--- src/rtl/uba_dma_arbiter.sv ---
// Round-robin sequencer sharing the UBA-to-KS10 bus request path among NREQ
// Unibus DMA requesters, with its own no-acknowledge timeout.
//
// state | meaning
// IDLE  | waiting for any devREQ; picks winner from ptr and latches its address
// REQ   | busREQO asserted for one cycle; early busACKI short-cuts to DONE
// WAIT  | counting down from TIMEOUT for busACKI; count==1 without ack is a timeout
// DONE  | one-cycle devACK or devTMO/setTMO pulse; advance round-robin pointer

module uba_dma_arbiter #(
    parameter int NREQ    = 4,
    parameter int AW      = 36,
    parameter int TIMEOUT = 12
) (
    input  logic                 clk,
    input  logic                 rst,
    input  logic [NREQ-1:0]      devREQ,
    input  logic [NREQ*AW-1:0]   devADDR,
    input  logic                 busACKI,
    output logic                 busREQO,
    output logic [AW-1:0]        busADDRO,
    output logic [NREQ-1:0]      devACK,
    output logic [NREQ-1:0]      devTMO,
    output logic                 setTMO,
    output logic [2:0]           gntIDX,
    output logic                 busy
);

    typedef enum logic [1:0] {IDLE, REQ, WAIT, DONE} state_t;

    state_t          state;
    logic [3:0]      count;
    logic [2:0]      ptr;
    logic            found;
    logic [2:0]      win;
    logic [3:0]      sum;
    logic [AW-1:0]   addr_sel;
    logic [NREQ-1:0] gnt_oh;
    logic [2:0]      ptr_next;

    // Scan offsets 0..NREQ-1 from ptr; constant inner loop keeps all indices static.
    always_comb begin
        found = 1'b0;
        win   = '0;
        sum   = '0;
        for (int i = 0; i < NREQ; i++) begin
            sum = {1'b0, ptr} + 4'(i);
            if (sum >= 4'(NREQ))
                sum = sum - 4'(NREQ);
            for (int k = 0; k < NREQ; k++) begin
                if (!found && sum == 4'(k) && devREQ[k]) begin
                    found = 1'b1;
                    win   = 3'(k);
                end
            end
        end
    end

    always_comb begin
        addr_sel = '0;
        for (int k = 0; k < NREQ; k++) begin
            if (win == 3'(k))
                addr_sel = devADDR[k*AW +: AW];
        end
    end

    always_comb begin
        gnt_oh = '0;
        for (int k = 0; k < NREQ; k++)
            gnt_oh[k] = (gntIDX == 3'(k));
    end

    assign ptr_next = (gntIDX == 3'(NREQ-1)) ? 3'd0 : gntIDX + 3'd1;

    always_ff @(posedge clk) begin
        if (rst) begin
            state    <= IDLE;
            count    <= '0;
            ptr      <= '0;
            busREQO  <= 1'b0;
            busADDRO <= '0;
            gntIDX   <= '0;
            devACK   <= '0;
            devTMO   <= '0;
            setTMO   <= 1'b0;
            busy     <= 1'b0;
        end else begin
            busREQO <= 1'b0;
            devACK  <= '0;
            devTMO  <= '0;
            setTMO  <= 1'b0;
            case (state)
                IDLE: begin
                    if (found) begin
                        gntIDX   <= win;
                        busADDRO <= addr_sel;
                        busREQO  <= 1'b1;
                        busy     <= 1'b1;
                        state    <= REQ;
                    end
                end
                REQ: begin
                    if (busACKI) begin
                        devACK <= gnt_oh;
                        state  <= DONE;
                    end else begin
                        count <= 4'(TIMEOUT);
                        state <= WAIT;
                    end
                end
                WAIT: begin
                    if (busACKI) begin
                        devACK <= gnt_oh;
                        state  <= DONE;
                    end else if (count == 4'd1) begin
                        devTMO <= gnt_oh;
                        setTMO <= 1'b1;
                        state  <= DONE;
                    end else begin
                        count <= count - 4'd1;
                    end
                end
                DONE: begin
                    ptr   <= ptr_next;
                    busy  <= 1'b0;
                    state <= IDLE;
                end
                default: begin
                    busy  <= 1'b0;
                    state <= IDLE;
                end
            endcase
        end
    end

endmodule
--- config.mk ---
export PLATFORM = asap7
export DESIGN_NAME = uba_dma_arbiter
export DESIGN_NICKNAME = d
export VERILOG_FILES = /design/src/rtl/uba_dma_arbiter.sv
export SDC_FILE = /design/constraint.sdc
export NUM_CORES = 1
export LEC_CHECK = 0
export BUFFER_PORTS_ARGS = -buffer_cell BUFx4_ASAP7_75t_R
export CAP_MARGIN = 5
export CORE_MARGIN = 1
export CORE_UTILIZATION = 40
export CORNER = BC
export CTS_CLUSTER_SIZE = 28
export DETAILED_ROUTE_END_ITERATION = 10
export GPL_TIMING_DRIVEN = 1
export PLACE_DENSITY = 0.76
export SLEW_MARGIN = 20
export SYNTH_ARGS = -nofsm -noshare
export SYNTH_HDL_FRONTEND = slang
export SYNTH_SLANG_ARGS = --single-unit
--- constraint.sdc ---
# times in ps, capacitances in fF
create_clock -name clk -period 330 [get_ports clk]
set_input_delay 66 -clock clk [delete_from_list [all_inputs] [get_ports clk]]
set_output_delay 66 -clock clk [all_outputs]
set_load 1 [all_outputs]
# Word-level counts from Yosys, hierarchy flattened
# Index checks and enable logic that the tools add are counted.
[totals]
output_inout_bits = 50
inputBits = 151
ff_bits = 59
[classes]
add_sub_neg = 9
mux = 53
n_bitwise = 5
reduce_logical = 64
order_cmp = 4
n_eq_ne = 27
[ops]
columns = ["op", "count"]
rows = [
  ["$mux 36", 4],
  ["$mux 3", 15],
  ["$eq 4x2->1 const B", 8],
  ["$logic_and 1x1->1", 31],
  ["$mux 4", 7],
  ["$mux 1", 21],
  ["$eq 4x1->1 const B", 5],
  ["$logic_not 4->1", 4],
  ["$logic_not 1->1", 15],
  ["$eq 3x2->1 const B", 4],
  ["$ge 4x3->1 const B", 3],
  ["$sub 4x3->4 const B", 3],
  ["$add 3x2->4 const B", 2],
  ["$ne 2x2->1 const B", 4],
  ["$pmux 2 s4", 1],
  ["$pmux 4 s2", 1],
  ["$eq 3x1->1 const B", 2],
  ["$logic_not 3->1", 2],
  ["$mux 2", 3],
  ["$reduce_and 2->1", 3],
  ["$reduce_or 3->1", 2],
  ["$not 1->1", 5],
  ["$add 3x1->4 const B", 1],
  ["$eq 2x2->1 const B", 2],
  ["12 further kinds", 14],
]

# Logic depth before layout (Yosys ltp)
# Gate-level depths: netlist (run 1).
[logic_depth]
ltp_word = 70
mapped_depth = 9

# Worst setup path before layout (run 1)
# No wires, ideal clock.
[synth_path]
kind = "in2reg"
startpoint = "in devREQ[1]"
endpoint = "reg busADDRO[10]"
slack_ps = 91.9
n_path_buf = 2
required_time_ps = 314.9
arrival_time_ps = 223.0
cell_stages = 7
cell_sequence = "BUFx2 > INVx1 > OR3x1 > NAND3x1 > BUFx3 > AND3x1 > OA31x2"
[synth_via]
elab_chain_len = 63
[synth_rtl]
columns = ["item", "line_no", "rtl"]
rows = [
  ["start: declaration", "17", "input logic [NREQ-1:0] devREQ,"],
  ["$logic_and 1x1->1", "51", "if (!found && sum == 4'(k) && devREQ[k]) begin"],
  ["$mux 1", "51", ""],
  ["$logic_not 1->1", "51", ""],
  ["$logic_and 1x1->1 (2 in a row)", "51", ""],
  ["$mux 1", "51", ""],
  ["$logic_not 1->1", "51", ""],
  ["$logic_and 1x1->1 (2 in a row)", "51", ""],
  ["$mux 1", "51", ""],
  ["[... 40 more ...]", "n/a", ""],
  ["$logic_not 1->1", "51", ""],
  ["$logic_and 1x1->1 (2 in a row)", "51", ""],
  ["$mux 1", "51", ""],
  ["$logic_not 1->1", "51", ""],
  ["$logic_and 1x1->1 (2 in a row)", "51", ""],
  ["$mux 3", "51", ""],
  ["$logic_not 3->1", "62", "if (win == 3'(k))"],
  ["$mux 36 (4 in a row)", "62", ""],
  ["end signal: assignment", "96", "busADDRO <= addr_sel;"],
  ["end: declaration", "21", "output logic [AW-1:0] busADDRO,"],
]
# Several ways; a longest one is shown, not always the timed one.
# A chain may end at the register's enable or synchronous reset.

# Worst setup path after layout (run 1)
[layout_path]
startpoint = "reg ptr[1]"
endpoint = "reg busADDRO[24]"
[layout_via]
elab_chain_len = 70
[layout_rtl]
columns = ["item", "line_no", "rtl"]
rows = [
  ["start: declaration", "33", "logic [2:0] ptr;"],
  ["start signal: assignment", "124", "ptr <= ptr_next;"],
  ["$sub 3x3->4 or $ge 3x3->1 (tied branches)", "49, 48", ""],
  ["$mux 4", "48", "if (sum >= 4'(NREQ))"],
  ["$logic_not 4->1", "51", ""],
  ["$logic_and 1x1->1", "51", ""],
  ["$mux 1", "51", ""],
  ["$logic_not 1->1", "51", ""],
  ["$logic_and 1x1->1 (2 in a row)", "51", ""],
  ["$mux 1", "51", ""],
  ["[... 48 more ...]", "n/a", ""],
  ["$logic_not 1->1", "51", ""],
  ["$logic_and 1x1->1 (2 in a row)", "51", ""],
  ["$mux 1", "51", ""],
  ["$logic_not 1->1", "51", ""],
  ["$logic_and 1x1->1 (2 in a row)", "51", ""],
  ["$mux 3", "51", ""],
  ["$logic_not 3->1", "62", ""],
  ["$mux 36 (4 in a row)", "62", ""],
]
# Several ways; a longest one is shown, not always the timed one.

==> results.sh, run 1 <==
export IMPL_sequentialPowerShare_pct=35.5
export IMPL_hold_depth=2
export IMPL_place_congestion=0.564
export IMPL_clk_pin_slew_ps=16
export IMPL_holdWs_ps=42.0
export IMPL_grt_start_max_net_pins=58
export IMPL_max_slew_margin_rel_pct=60.5
export IMPL_die_area_um2=192
export IMPL_gr_usage_all_layers_pct=9.61
export IMPL_min_period_over_period_pct=80.2
export IMPL_cts_root_buffer="BUFx4"
export IMPL_synth_seq_area_share_pct=29.6
export IMPL_required_ps=368
export IMPL_drc=0
export IMPL_hold_viol_final=0
export IMPL_arrival_ps=302
export IMPL_max_slew_worst_pin_slew_ps=126
export IMPL_crit_path_max_incr_delay_ps=67
export IMPL_internal_power_uw=677
export IMPL_clk_latency_ps=46
export IMPL_cts_tree="built"
export IMPL_setup_tns_final_ps=0
export IMPL_clockPowerShare_pct=28.0
export IMPL_synth_area_um2=56.1
export IMPL_p_leak_uw=0.0453
export IMPL_highest_layer="M5"
export IMPL_wl_m2_um=509
export IMPL_synthArstFlopShare_pct=0
export IMPL_die_x_um=13.8
export IMPL_crit_fanout=57
export IMPL_min_to="devACK[3]$_SDFF_PP0_"
export IMPL_yosysWarnings=1
export IMPL_critPathSlowestCell="DFFHQNx1"
export IMPL_power_switching_uw=281
export IMPL_fin_nets=758
export IMPL_grt_setup_unrepaired="false"
export IMPL_core_um2=137
export IMPL_min_path_type="input pin to register"
export IMPL_pre_cts_slack_ps=66.5
export IMPL_finalSetupViolCount=0
export IMPL_io_pins=201
export IMPL_grt_pass1_wl_um=2370
export IMPL_start_kind="register"
export IMPL_clockBufferDepth=2
export IMPL_crit_path_end_kind="register"
export IMPL_worstSetupPathType="register to register"
export IMPL_start_util_pct=41.0
export IMPL_syn_area_per_cell_um2=0.130
export IMPL_wl_m3_um=731
export IMPL_overflow=0
export IMPL_dp_hpwl_um=1230
export IMPL_vias_per_cell=7.23
export IMPL_synth_nets=584
export IMPL_antenna_left=0
export IMPL_routed_wl_um=1550
export IMPL_first_pass_iters=4
export IMPL_maxSlewViolCount=0
export IMPL_status="finished, final reports clean"
export IMPL_cp_top_family="simple AND/OR/NAND/NOR gates"
export IMPL_cts_sinks=57
export IMPL_portBuffers=199
export IMPL_timing_fmax_ghz=3.78
export IMPL_num_rows=43
export IMPL_wl_m4_um=150
export IMPL_reg2reg_slack_ps=65
export IMPL_cts_resized=0
export IMPL_postCtsHoldBufs=0
export IMPL_die_y_um=13.8
export IMPL_worstRegToRegCells=6
export IMPL_cp_cell_sequence="AND3x1, AOI211x1, AND3x2, BUFx6f, AND3x1, OA31x2"
export IMPL_synthFlopType="DFFHQNx1"
export IMPL_vdd_ir_drop_max_mv=5.12
export IMPL_min_period_ps=265
export IMPL_wire_per_inst_um=2.21
export IMPL_finalWorstSetupSlack_ps=65.3
export IMPL_r2r_start="ptr[1]$_SDFFE_PP0P_"
export IMPL_layout_drive_gt1_share_pct=46.9
export IMPL_skew_ps=3.03
export IMPL_first_global_vias=4862
export IMPL_synth_distinct_cells=29
export IMPL_htreeDepth=3
export IMPL_hold_start="busACKI"
export IMPL_power_frac_comb_pct=36.5
export IMPL_powerDensity_nw_per_um2=12200
export IMPL_drv_cap=0
export IMPL_p_sw_share_pct=29.3
export IMPL_synthCells=433
export IMPL_via_count=5048
export IMPL_path_buf_inv=1
export IMPL_regToRegEndpoint="busADDRO[24]$_SDFFE_PP0P_"
export IMPL_ys_ff_latch=57
export IMPL_path_common_cell="AND3x1"
export IMPL_n_fill_cell=664
export IMPL_cts_setup_buffers=0
export IMPL_area_delta_synth_final_pct=40.0
export IMPL_numCtsBuffers=9
export IMPL_diodes=0
export IMPL_drt_initial_drc_count=166
## final cells by class
cell class | count | area, µm² | area share (%)
Multi-Input combinational cell | 268 | 33.1 | 42.1
Timing Repair Buffer | 209 | 21.5 | 27.3
Clock buffer | 14 | 2.06 | 2.62
Tie cell | 1 | 0.0437 | 0.0557
Clock inverter | 2 | 0.146 | 0.186
Tap cell | 86 | 2.51 | 3.19
Inverter | 61 | 2.67 | 3.40
Sequential cell | 57 | 16.6 | 21.2
## how the worst max path moves through the flow
stage / depth (start not counted) / slack (ps) / from / to
floorplan: 7 / 92 / devREQ[1] / busADDRO[10]$_SDFFE_PP0P_
global placement: 7 / 69 / devREQ[2] / gntIDX[0]$_SDFFE_PP0P_
detailed placement: 7 / 66 / devREQ[2] / gntIDX[0]$_SDFFE_PP0P_
CTS: 5 / 86 / ptr[1]$_SDFFE_PP0P_ / busADDRO[14]$_SDFFE_PP0P_
global route: 6 / 67 / ptr[1]$_SDFFE_PP0P_ / busADDRO[22]$_SDFFE_PP0P_
finish: 6 / 65 / ptr[1]$_SDFFE_PP0P_ / busADDRO[24]$_SDFFE_PP0P_
## kinds of logic (layout without fill, tap and decap cells)
kind of cell / after synthesis / after routing / synth area share [%]
flops: 57 / 57 / 29.6
buf+inv: 107 / 286 / 11.6
xor+xnor: 1 / 1 / 0.286
other cells: 1 / 1 / 0.0780
simple gates: 127 / 127 / 20.4
compound gates: 140 / 140 / 38.0
## sequential cells by signal, summed over array words and instances, names as in the netlist
signal    cells
gntIDX        2
setTMO        1
state         2
busy          1
ptr           2
count         4
devACK        4
devTMO        4
busADDRO     36
busREQO       1
## layout by cell type (no fill, tap or decap), drive strengths merged
| cell | n |
|---|---|
| BUF | 223 |
| AND3 | 82 |
| INV | 63 |
| DFFHQN | 57 |
| AOI21 | 40 |
| OA31 | 37 |
| AO221 | 37 |
| NAND2 | 10 |
| AND4 | 9 |
| OA211 | 8 |
| AND2 | 7 |
| NOR2 | 7 |
| AO21 | 6 |
| OA21 | 4 |
| OR3 | 4 |
| OR2 | 3 |
| AOI211 | 3 |
| OR4 | 3 |
| AOI221 | 2 |
| NAND3 | 2 |
| AO32 | 1 |
| OAI21 | 1 |
| XOR2 | 1 |
| AO22 | 1 |
| TIELO | 1 |
## routing by layer
layer / track usage (%) / vias to the layer above
M7: 0 / -
M6: 0 / 0
M5: 5.98 / 0
M4: 3.44 / 150
M3: 19.0 / 403
M2: 18.9 / 2574
M1: - / 1921
## Yosys cell counts (6+ instances only)
| master | instances | area [µm²] |
|---|---|---|
| AO21x1 | 6 | 0.525 |
| AND2x2 | 7 | 0.612 |
| AND4x1 | 9 | 0.919 |
| AND3x1 | 81 | 7.09 |
| BUFx2 | 36 | 2.62 |
| AOI21x1 | 40 | 4.67 |
| OA31x2 | 37 | 8.09 |
| INVx1 | 61 | 2.67 |
| DFFHQNx1 | 57 | 16.6 |
| AO221x1 | 37 | 5.39 |
| NAND2x1 | 10 | 0.875 |
| NOR2x1 | 7 | 0.612 |
| OA211x2 | 8 | 0.933 |
## power by group through the flow
stage	combinational [µW]	sequential, µW	clock (µW)
floorplan	230	339	0
global placement	348	348	0
detailed placement	351	349	0
CTS	351	340	270
global route	363	342	279
finish	350	340	268
## metrics by stage
stage               std cells  power [µW]  area [µm²]  util, %
finish                    698         958        78.6     57.5
global route              698         984        78.6     57.5
CTS                       698         962        78.6     57.5
detailed placement        682         700        76.4     55.9
global placement          682         696        76.4     55.9
floorplan                 433         569        56.1        -
Note: power is estimated with default switching activity, not from simulation.
==> run 2, diff against run 1 <==
==> constraint.sdc (replaced) <==
# times in ps, capacitances in fF
create_clock -name clk -period 280 [get_ports clk]
set_input_delay 56 -clock clk [delete_from_list [all_inputs] [get_ports clk]]
set_output_delay 56 -clock clk [all_outputs]
set_load 1 [all_outputs]
==> results.sh, run 2 (synthesis results as in run 1) <==
export IMPL_status="finished, final reports clean"
export IMPL_grt_pass1_wl_um=2380
export IMPL_crit_fanout=57
export IMPL_fin_util_pct=57.4
export IMPL_drv_cap=0
export IMPL_drc=0
export IMPL_vdd_ir_drop_max_mv=4.96
export IMPL_fin_nets=758
export IMPL_antenna_left=0
export IMPL_cts_resized=0
export IMPL_dp_hpwl_um=1210
export IMPL_min_period_ps=242
export IMPL_num_rows=43
export IMPL_skew_ps=3.55
export IMPL_wire_per_inst_um=2.22
export IMPL_worstRegToRegCells=6
export IMPL_reg2reg_slack_ps=38
export IMPL_routed_wl_um=1550
export IMPL_crit_path_end_kind="register"
export IMPL_grt_setup_unrepaired="false"
export IMPL_vias_per_cell=7.16
export IMPL_sequentialPowerShare_pct=35.4
export IMPL_arrival_ps=281
export IMPL_cts_setup_buffers=0
export IMPL_io_pins=201
export IMPL_finalSetupViolCount=0
export IMPL_final_cells=698
export IMPL_min_period_over_period_pct=86.5
export IMPL_start_kind="register"
export IMPL_worstSetupPathType="register to register"
export IMPL_largest_register="busADDRO"
export IMPL_cts_sinks=57
export IMPL_clk_latency_ps=46
export IMPL_max_slew_worst_pin_slew_ps=105
export IMPL_die_x_um=13.8
export IMPL_n_fill_cell=711
export IMPL_power_switching_uw=332
export IMPL_numCtsBuffers=9
export IMPL_htreeDepth=3
export IMPL_die_area_um2=192
export IMPL_layout_commonest_cell="BUFx4"
export IMPL_required_ps=318
export IMPL_cts_root_buffer="BUFx4"
export IMPL_p_leak_uw=0.0454
export IMPL_core_um2=137
export IMPL_via_count=5000
export IMPL_largest_register_ffs=36
export IMPL_hold_viol_final=0
export IMPL_portBuffers=199
export IMPL_min_path_type="input pin to register"
export IMPL_layout_drive_gt1_share_pct=46.9
export IMPL_first_pass_iters=4
export IMPL_drt_initial_drc_count=116
export IMPL_clk_pin_slew_ps=17
export IMPL_dp_cells=682
export IMPL_place_congestion=0.560
export IMPL_start_util_pct=41.0
export IMPL_diodes=0
export IMPL_layout_common_cells="208 x BUFx4, 81 x AND3x1, 61 x INVx1, 57 x DFFHQNx1, 40 x AOI21x1"
export IMPL_clockPowerShare_pct=28.1
export IMPL_internal_power_uw=795
export IMPL_overflow=0
export IMPL_cts_tree="built"
export IMPL_p_sw_share_pct=29.5
export IMPL_hold_depth=2
export IMPL_gr_usage_all_layers_pct=9.72
export IMPL_max_slew_margin_rel_pct=67.2
export IMPL_grt_start_max_net_pins=58
export IMPL_power_frac_comb_pct=36.5
export IMPL_first_global_vias=4812
export IMPL_powerDensity_nw_per_um2=14400
export IMPL_area_delta_synth_final_pct=39.9
export IMPL_die_y_um=13.8
export IMPL_postCtsHoldBufs=0
export IMPL_timing_fmax_ghz=4.13
export IMPL_clockBufferDepth=2
export IMPL_maxSlewViolCount=0
export IMPL_setup_tns_final_ps=0
run 2: layout make-up:
class / instances / area (µm²) / area share [%]
timing repair buffer: 209 / 21.4 / 27.3
sequential: 57 / 16.6 / 21.2
multi-input combinational: 268 / 33.1 / 42.1
inverter: 61 / 2.67 / 3.40
clock inverter: 2 / 0.146 / 0.186
clock buffer: 14 / 2.06 / 2.62
tie: 1 / 0.0437 / 0.0557
tap: 86 / 2.51 / 3.19
run 2: metal layers:
layer	global-route usage [%]	wire length, µm	vias up
M4	3.15	150	167
M6	0	0	0
M7	0	0	-
M1	-	-	1921
M3	18.8	721	387
M2	19.3	509	2525
M5	6.65	166	0
run 2: power groups by stage:
| stage | registers (µW) | logic [µW] | clock network [µW] |
|---|---|---|---|
| global route | 401 | 429 | 331 |
| CTS | 399 | 413 | 320 |
| floorplan | 399 | 272 | 0 |
| finish | 399 | 412 | 316 |
| detailed placement | 410 | 412 | 0 |
| global placement | 409 | 408 | 0 |
run 2: through the flow:
stage / cell area [µm²] / hold WS [ps] / total power (µW) / setup slack, ps
after floorplan: 56.1 / 48.8 / 670 / 51.9
final: 78.5 / 31.4 / 1130 / 37.7
after detailed placement: 76.3 / 48.5 / 822 / 28.5
after global routing: 78.5 / 30.1 / 1160 / 38.4
after CTS: 78.5 / 30.3 / 1130 / 54.0
after global placement: 76.3 / 47.7 / 817 / 32.7
run 2: worst paths after layout:
check	startpoint	endpoint
worst max register to register	ptr[0]$_SDFFE_PP0P_	busADDRO[24]$_SDFFE_PP0P_
worst min register to register	busy$_SDFFE_PP0P_	busy$_SDFFE_PP0P_
worst min-delay path	busACKI	devACK[3]$_SDFF_PP0_
worst max-delay path	ptr[0]$_SDFFE_PP0P_	busADDRO[24]$_SDFFE_PP0P_
run 2: worst max-delay path, cell delays in order, from the launching register on:
cell	delay, ps
DFFHQNx1	57
AND3x1	20
AOI211x1	32
AND3x2	27
BUFx6f	20
AND3x1	26
OA31x2	20
==> run 3, diff against run 2 <==
--- a/config.mk
+++ b/config.mk
@@ -10,6 +10,7 @@
 export CORE_MARGIN = 1
 export CORE_UTILIZATION = 40
 export CORNER = BC
+export CTS_BUF_LIST = BUFx8_ASAP7_75t_R
 export CTS_CLUSTER_SIZE = 28
 export DETAILED_ROUTE_END_ITERATION = 10
 export GPL_TIMING_DRIVEN = 1
==> constraint.sdc (replaced) <==
# times in ps, capacitances in fF
create_clock -name clk -period 280 [get_ports clk]
set_input_delay 56 -clock clk [delete_from_list [all_inputs] [get_ports clk]]
set_output_delay 56 -clock clk [all_outputs]
set_load 5 [all_outputs]
==> results.sh, run 3 (synthesis results as in run 1) <==
export IMPL_io_pins=201
export IMPL_arrival_ps=271
export IMPL_r2r_start="ptr[0]$_SDFFE_PP0P_"
export IMPL_wire_per_inst_um=2.22
export IMPL_sequentialPowerShare_pct=34.1
export IMPL_p_sw_share_pct=32.8
export IMPL_cts_sinks=57
export IMPL_finalSetupViolCount=0
export IMPL_postCtsHoldBufs=0
export IMPL_gr_usage_all_layers_pct=9.76
export IMPL_diodes=0
export IMPL_hold_depth=2
export IMPL_numCtsBuffers=9
export IMPL_skew_ps=2.56
export IMPL_vdd_ir_drop_max_mv=5.00
export IMPL_clockBufferDepth=2
export IMPL_critPathSlowestCell="DFFHQNx1"
export IMPL_layout_commonest_cell="BUFx4"
export IMPL_largest_register="busADDRO"
export IMPL_die_x_um=13.8
export IMPL_timing_fmax_ghz=4.17
export IMPL_min_period_ps=240
export IMPL_die_area_um2=192
export IMPL_p_leak_uw=0.0454
export IMPL_start_kind="register"
export IMPL_routed_wl_um=1550
export IMPL_first_pass_iters=4
export IMPL_grt_setup_unrepaired="false"
export IMPL_path_buf_inv=1
export IMPL_cp_cell_sequence="AND3x1, AOI211x1, AND3x2, BUFx6f, AND3x1, OA31x2"
export IMPL_power_switching_uw=386
export IMPL_cts_resized=0
export IMPL_dp_hpwl_um=1210
export IMPL_place_congestion=0.560
export IMPL_required_ps=312
export IMPL_cts_tree="built"
export IMPL_cp_top_family="simple AND/OR/NAND/NOR gates"
export IMPL_pre_cts_slack_ps=28.5
export IMPL_core_um2=137
export IMPL_min_period_over_period_pct=85.6
export IMPL_max_slew_margin_rel_pct=68.3
export IMPL_path_common_cell="AND3x1"
export IMPL_grt_start_max_net_pins=58
export IMPL_via_count=4985
export IMPL_finalWorstSetupSlack_ps=40.3
export IMPL_layout_common_cells="199 x BUFx4, 81 x AND3x1, 61 x INVx1, 57 x DFFHQNx1, 40 x AOI21x1"
export IMPL_internal_power_uw=790
export IMPL_overflow=0
export IMPL_area_delta_synth_final_pct=40.1
export IMPL_max_slew_worst_pin_slew_ps=101
export IMPL_largest_register_ffs=36
export IMPL_start_util_pct=41.0
export IMPL_clk_latency_ps=40
export IMPL_num_rows=43
export IMPL_clockPowerShare_pct=26.6
export IMPL_cp_depth=6
export IMPL_vias_per_cell=7.14
export IMPL_crit_path_max_incr_delay_ps=55
export IMPL_powerDensity_nw_per_um2=15000
export IMPL_die_y_um=13.8
export IMPL_worstRegToRegCells=6
export IMPL_n_fill_cell=719
export IMPL_worstSetupPathType="register to register"
export IMPL_clk_pin_slew_ps=11
export IMPL_htreeDepth=3
export IMPL_reg2reg_slack_ps=40
export IMPL_crit_path_end_kind="register"
export IMPL_min_path_type="input pin to register"
export IMPL_crit_fanout=57
export IMPL_regToRegEndpoint="busADDRO[24]$_SDFFE_PP0P_"
export IMPL_multi_input_area_um2=33.1
export IMPL_min_to="devACK[3]$_SDFF_PP0_"
export IMPL_hold_start="busACKI"
export IMPL_layout_drive_gt1_share_pct=46.9
export IMPL_regArea_um2=16.6
export IMPL_drt_initial_drc_count=112
export IMPL_fin_nets=758
export IMPL_power_frac_comb_pct=39.3
export IMPL_status="finished, final reports clean"
export IMPL_antenna_left=0
export IMPL_first_global_vias=4816
export IMPL_drc=0
export IMPL_drv_cap=0
export IMPL_grt_pass1_wl_um=2390
export IMPL_cts_root_buffer="BUFx8"
export IMPL_cts_setup_buffers=0
export IMPL_hold_viol_final=0
export IMPL_setup_tns_final_ps=0
export IMPL_maxSlewViolCount=0
export IMPL_portBuffers=199
-- run 3: cell types whose count changed in the layout (fill, tap and decap cells not counted), sizes merged --
cell	previous run	this run
BUF	223	220
INV	63	66
-- run 3: power groups by stage --
stage	Sequential [µW]	Clock (µW)	Combinational (µW)
4_1_cts	401	316	463
3_3_place_gp	409	0	458
3_5_place_dp	410	0	462
5_1_grt	403	328	479
2_1_floorplan	399	0	321
6_report	401	313	462
-- run 3: metrics by stage --
step,cells,util [%],total power [µW],hold slack [ps],area (µm²)
global placement,682,55.8,867,47.7,76.3
detailed placement,682,55.8,872,48.5,76.3
CTS,698,57.5,1180,37.7,78.6
global route,698,57.5,1210,38.3,78.6
finish,698,57.5,1180,38.7,78.6
floorplan,433,-,720,50.3,56.1
-- run 3: worst max path at each step --
| stage | startpoint | to |
|---|---|---|
| after floorplan | devREQ[1] | busADDRO[10]$_SDFFE_PP0P_ |
| after global placement | devREQ[0] | busADDRO[12]$_SDFFE_PP0P_ |
| after CTS | ptr[0]$_SDFFE_PP0P_ | busADDRO[18]$_SDFFE_PP0P_ |
| after global routing | ptr[0]$_SDFFE_PP0P_ | busADDRO[24]$_SDFFE_PP0P_ |
| final | ptr[0]$_SDFFE_PP0P_ | busADDRO[24]$_SDFFE_PP0P_ |
| after detailed placement | devREQ[0] | busADDRO[17]$_SDFFE_PP0P_ |
-- run 3: cell type report --
| type | instances | share of cell area (%) |
|---|---|---|
| clock buffer | 11 | 2.45 |
| clock inverter | 5 | 0.445 |
| inverter | 61 | 3.40 |
| multi-input combinational | 268 | 42.1 |
| sequential | 57 | 21.2 |
| tap | 86 | 3.19 |
| tie | 1 | 0.0557 |
| timing repair buffer | 209 | 27.3 |
-- run 3: metal layers --
metal	track usage, %	part of all wire, %	wire, µm
M2	19.4	33	516
M3	18.9	47	725
M4	3.59	9.7	150
M5	6.19	10	159
M6	0	0	0
M7	0	0	0
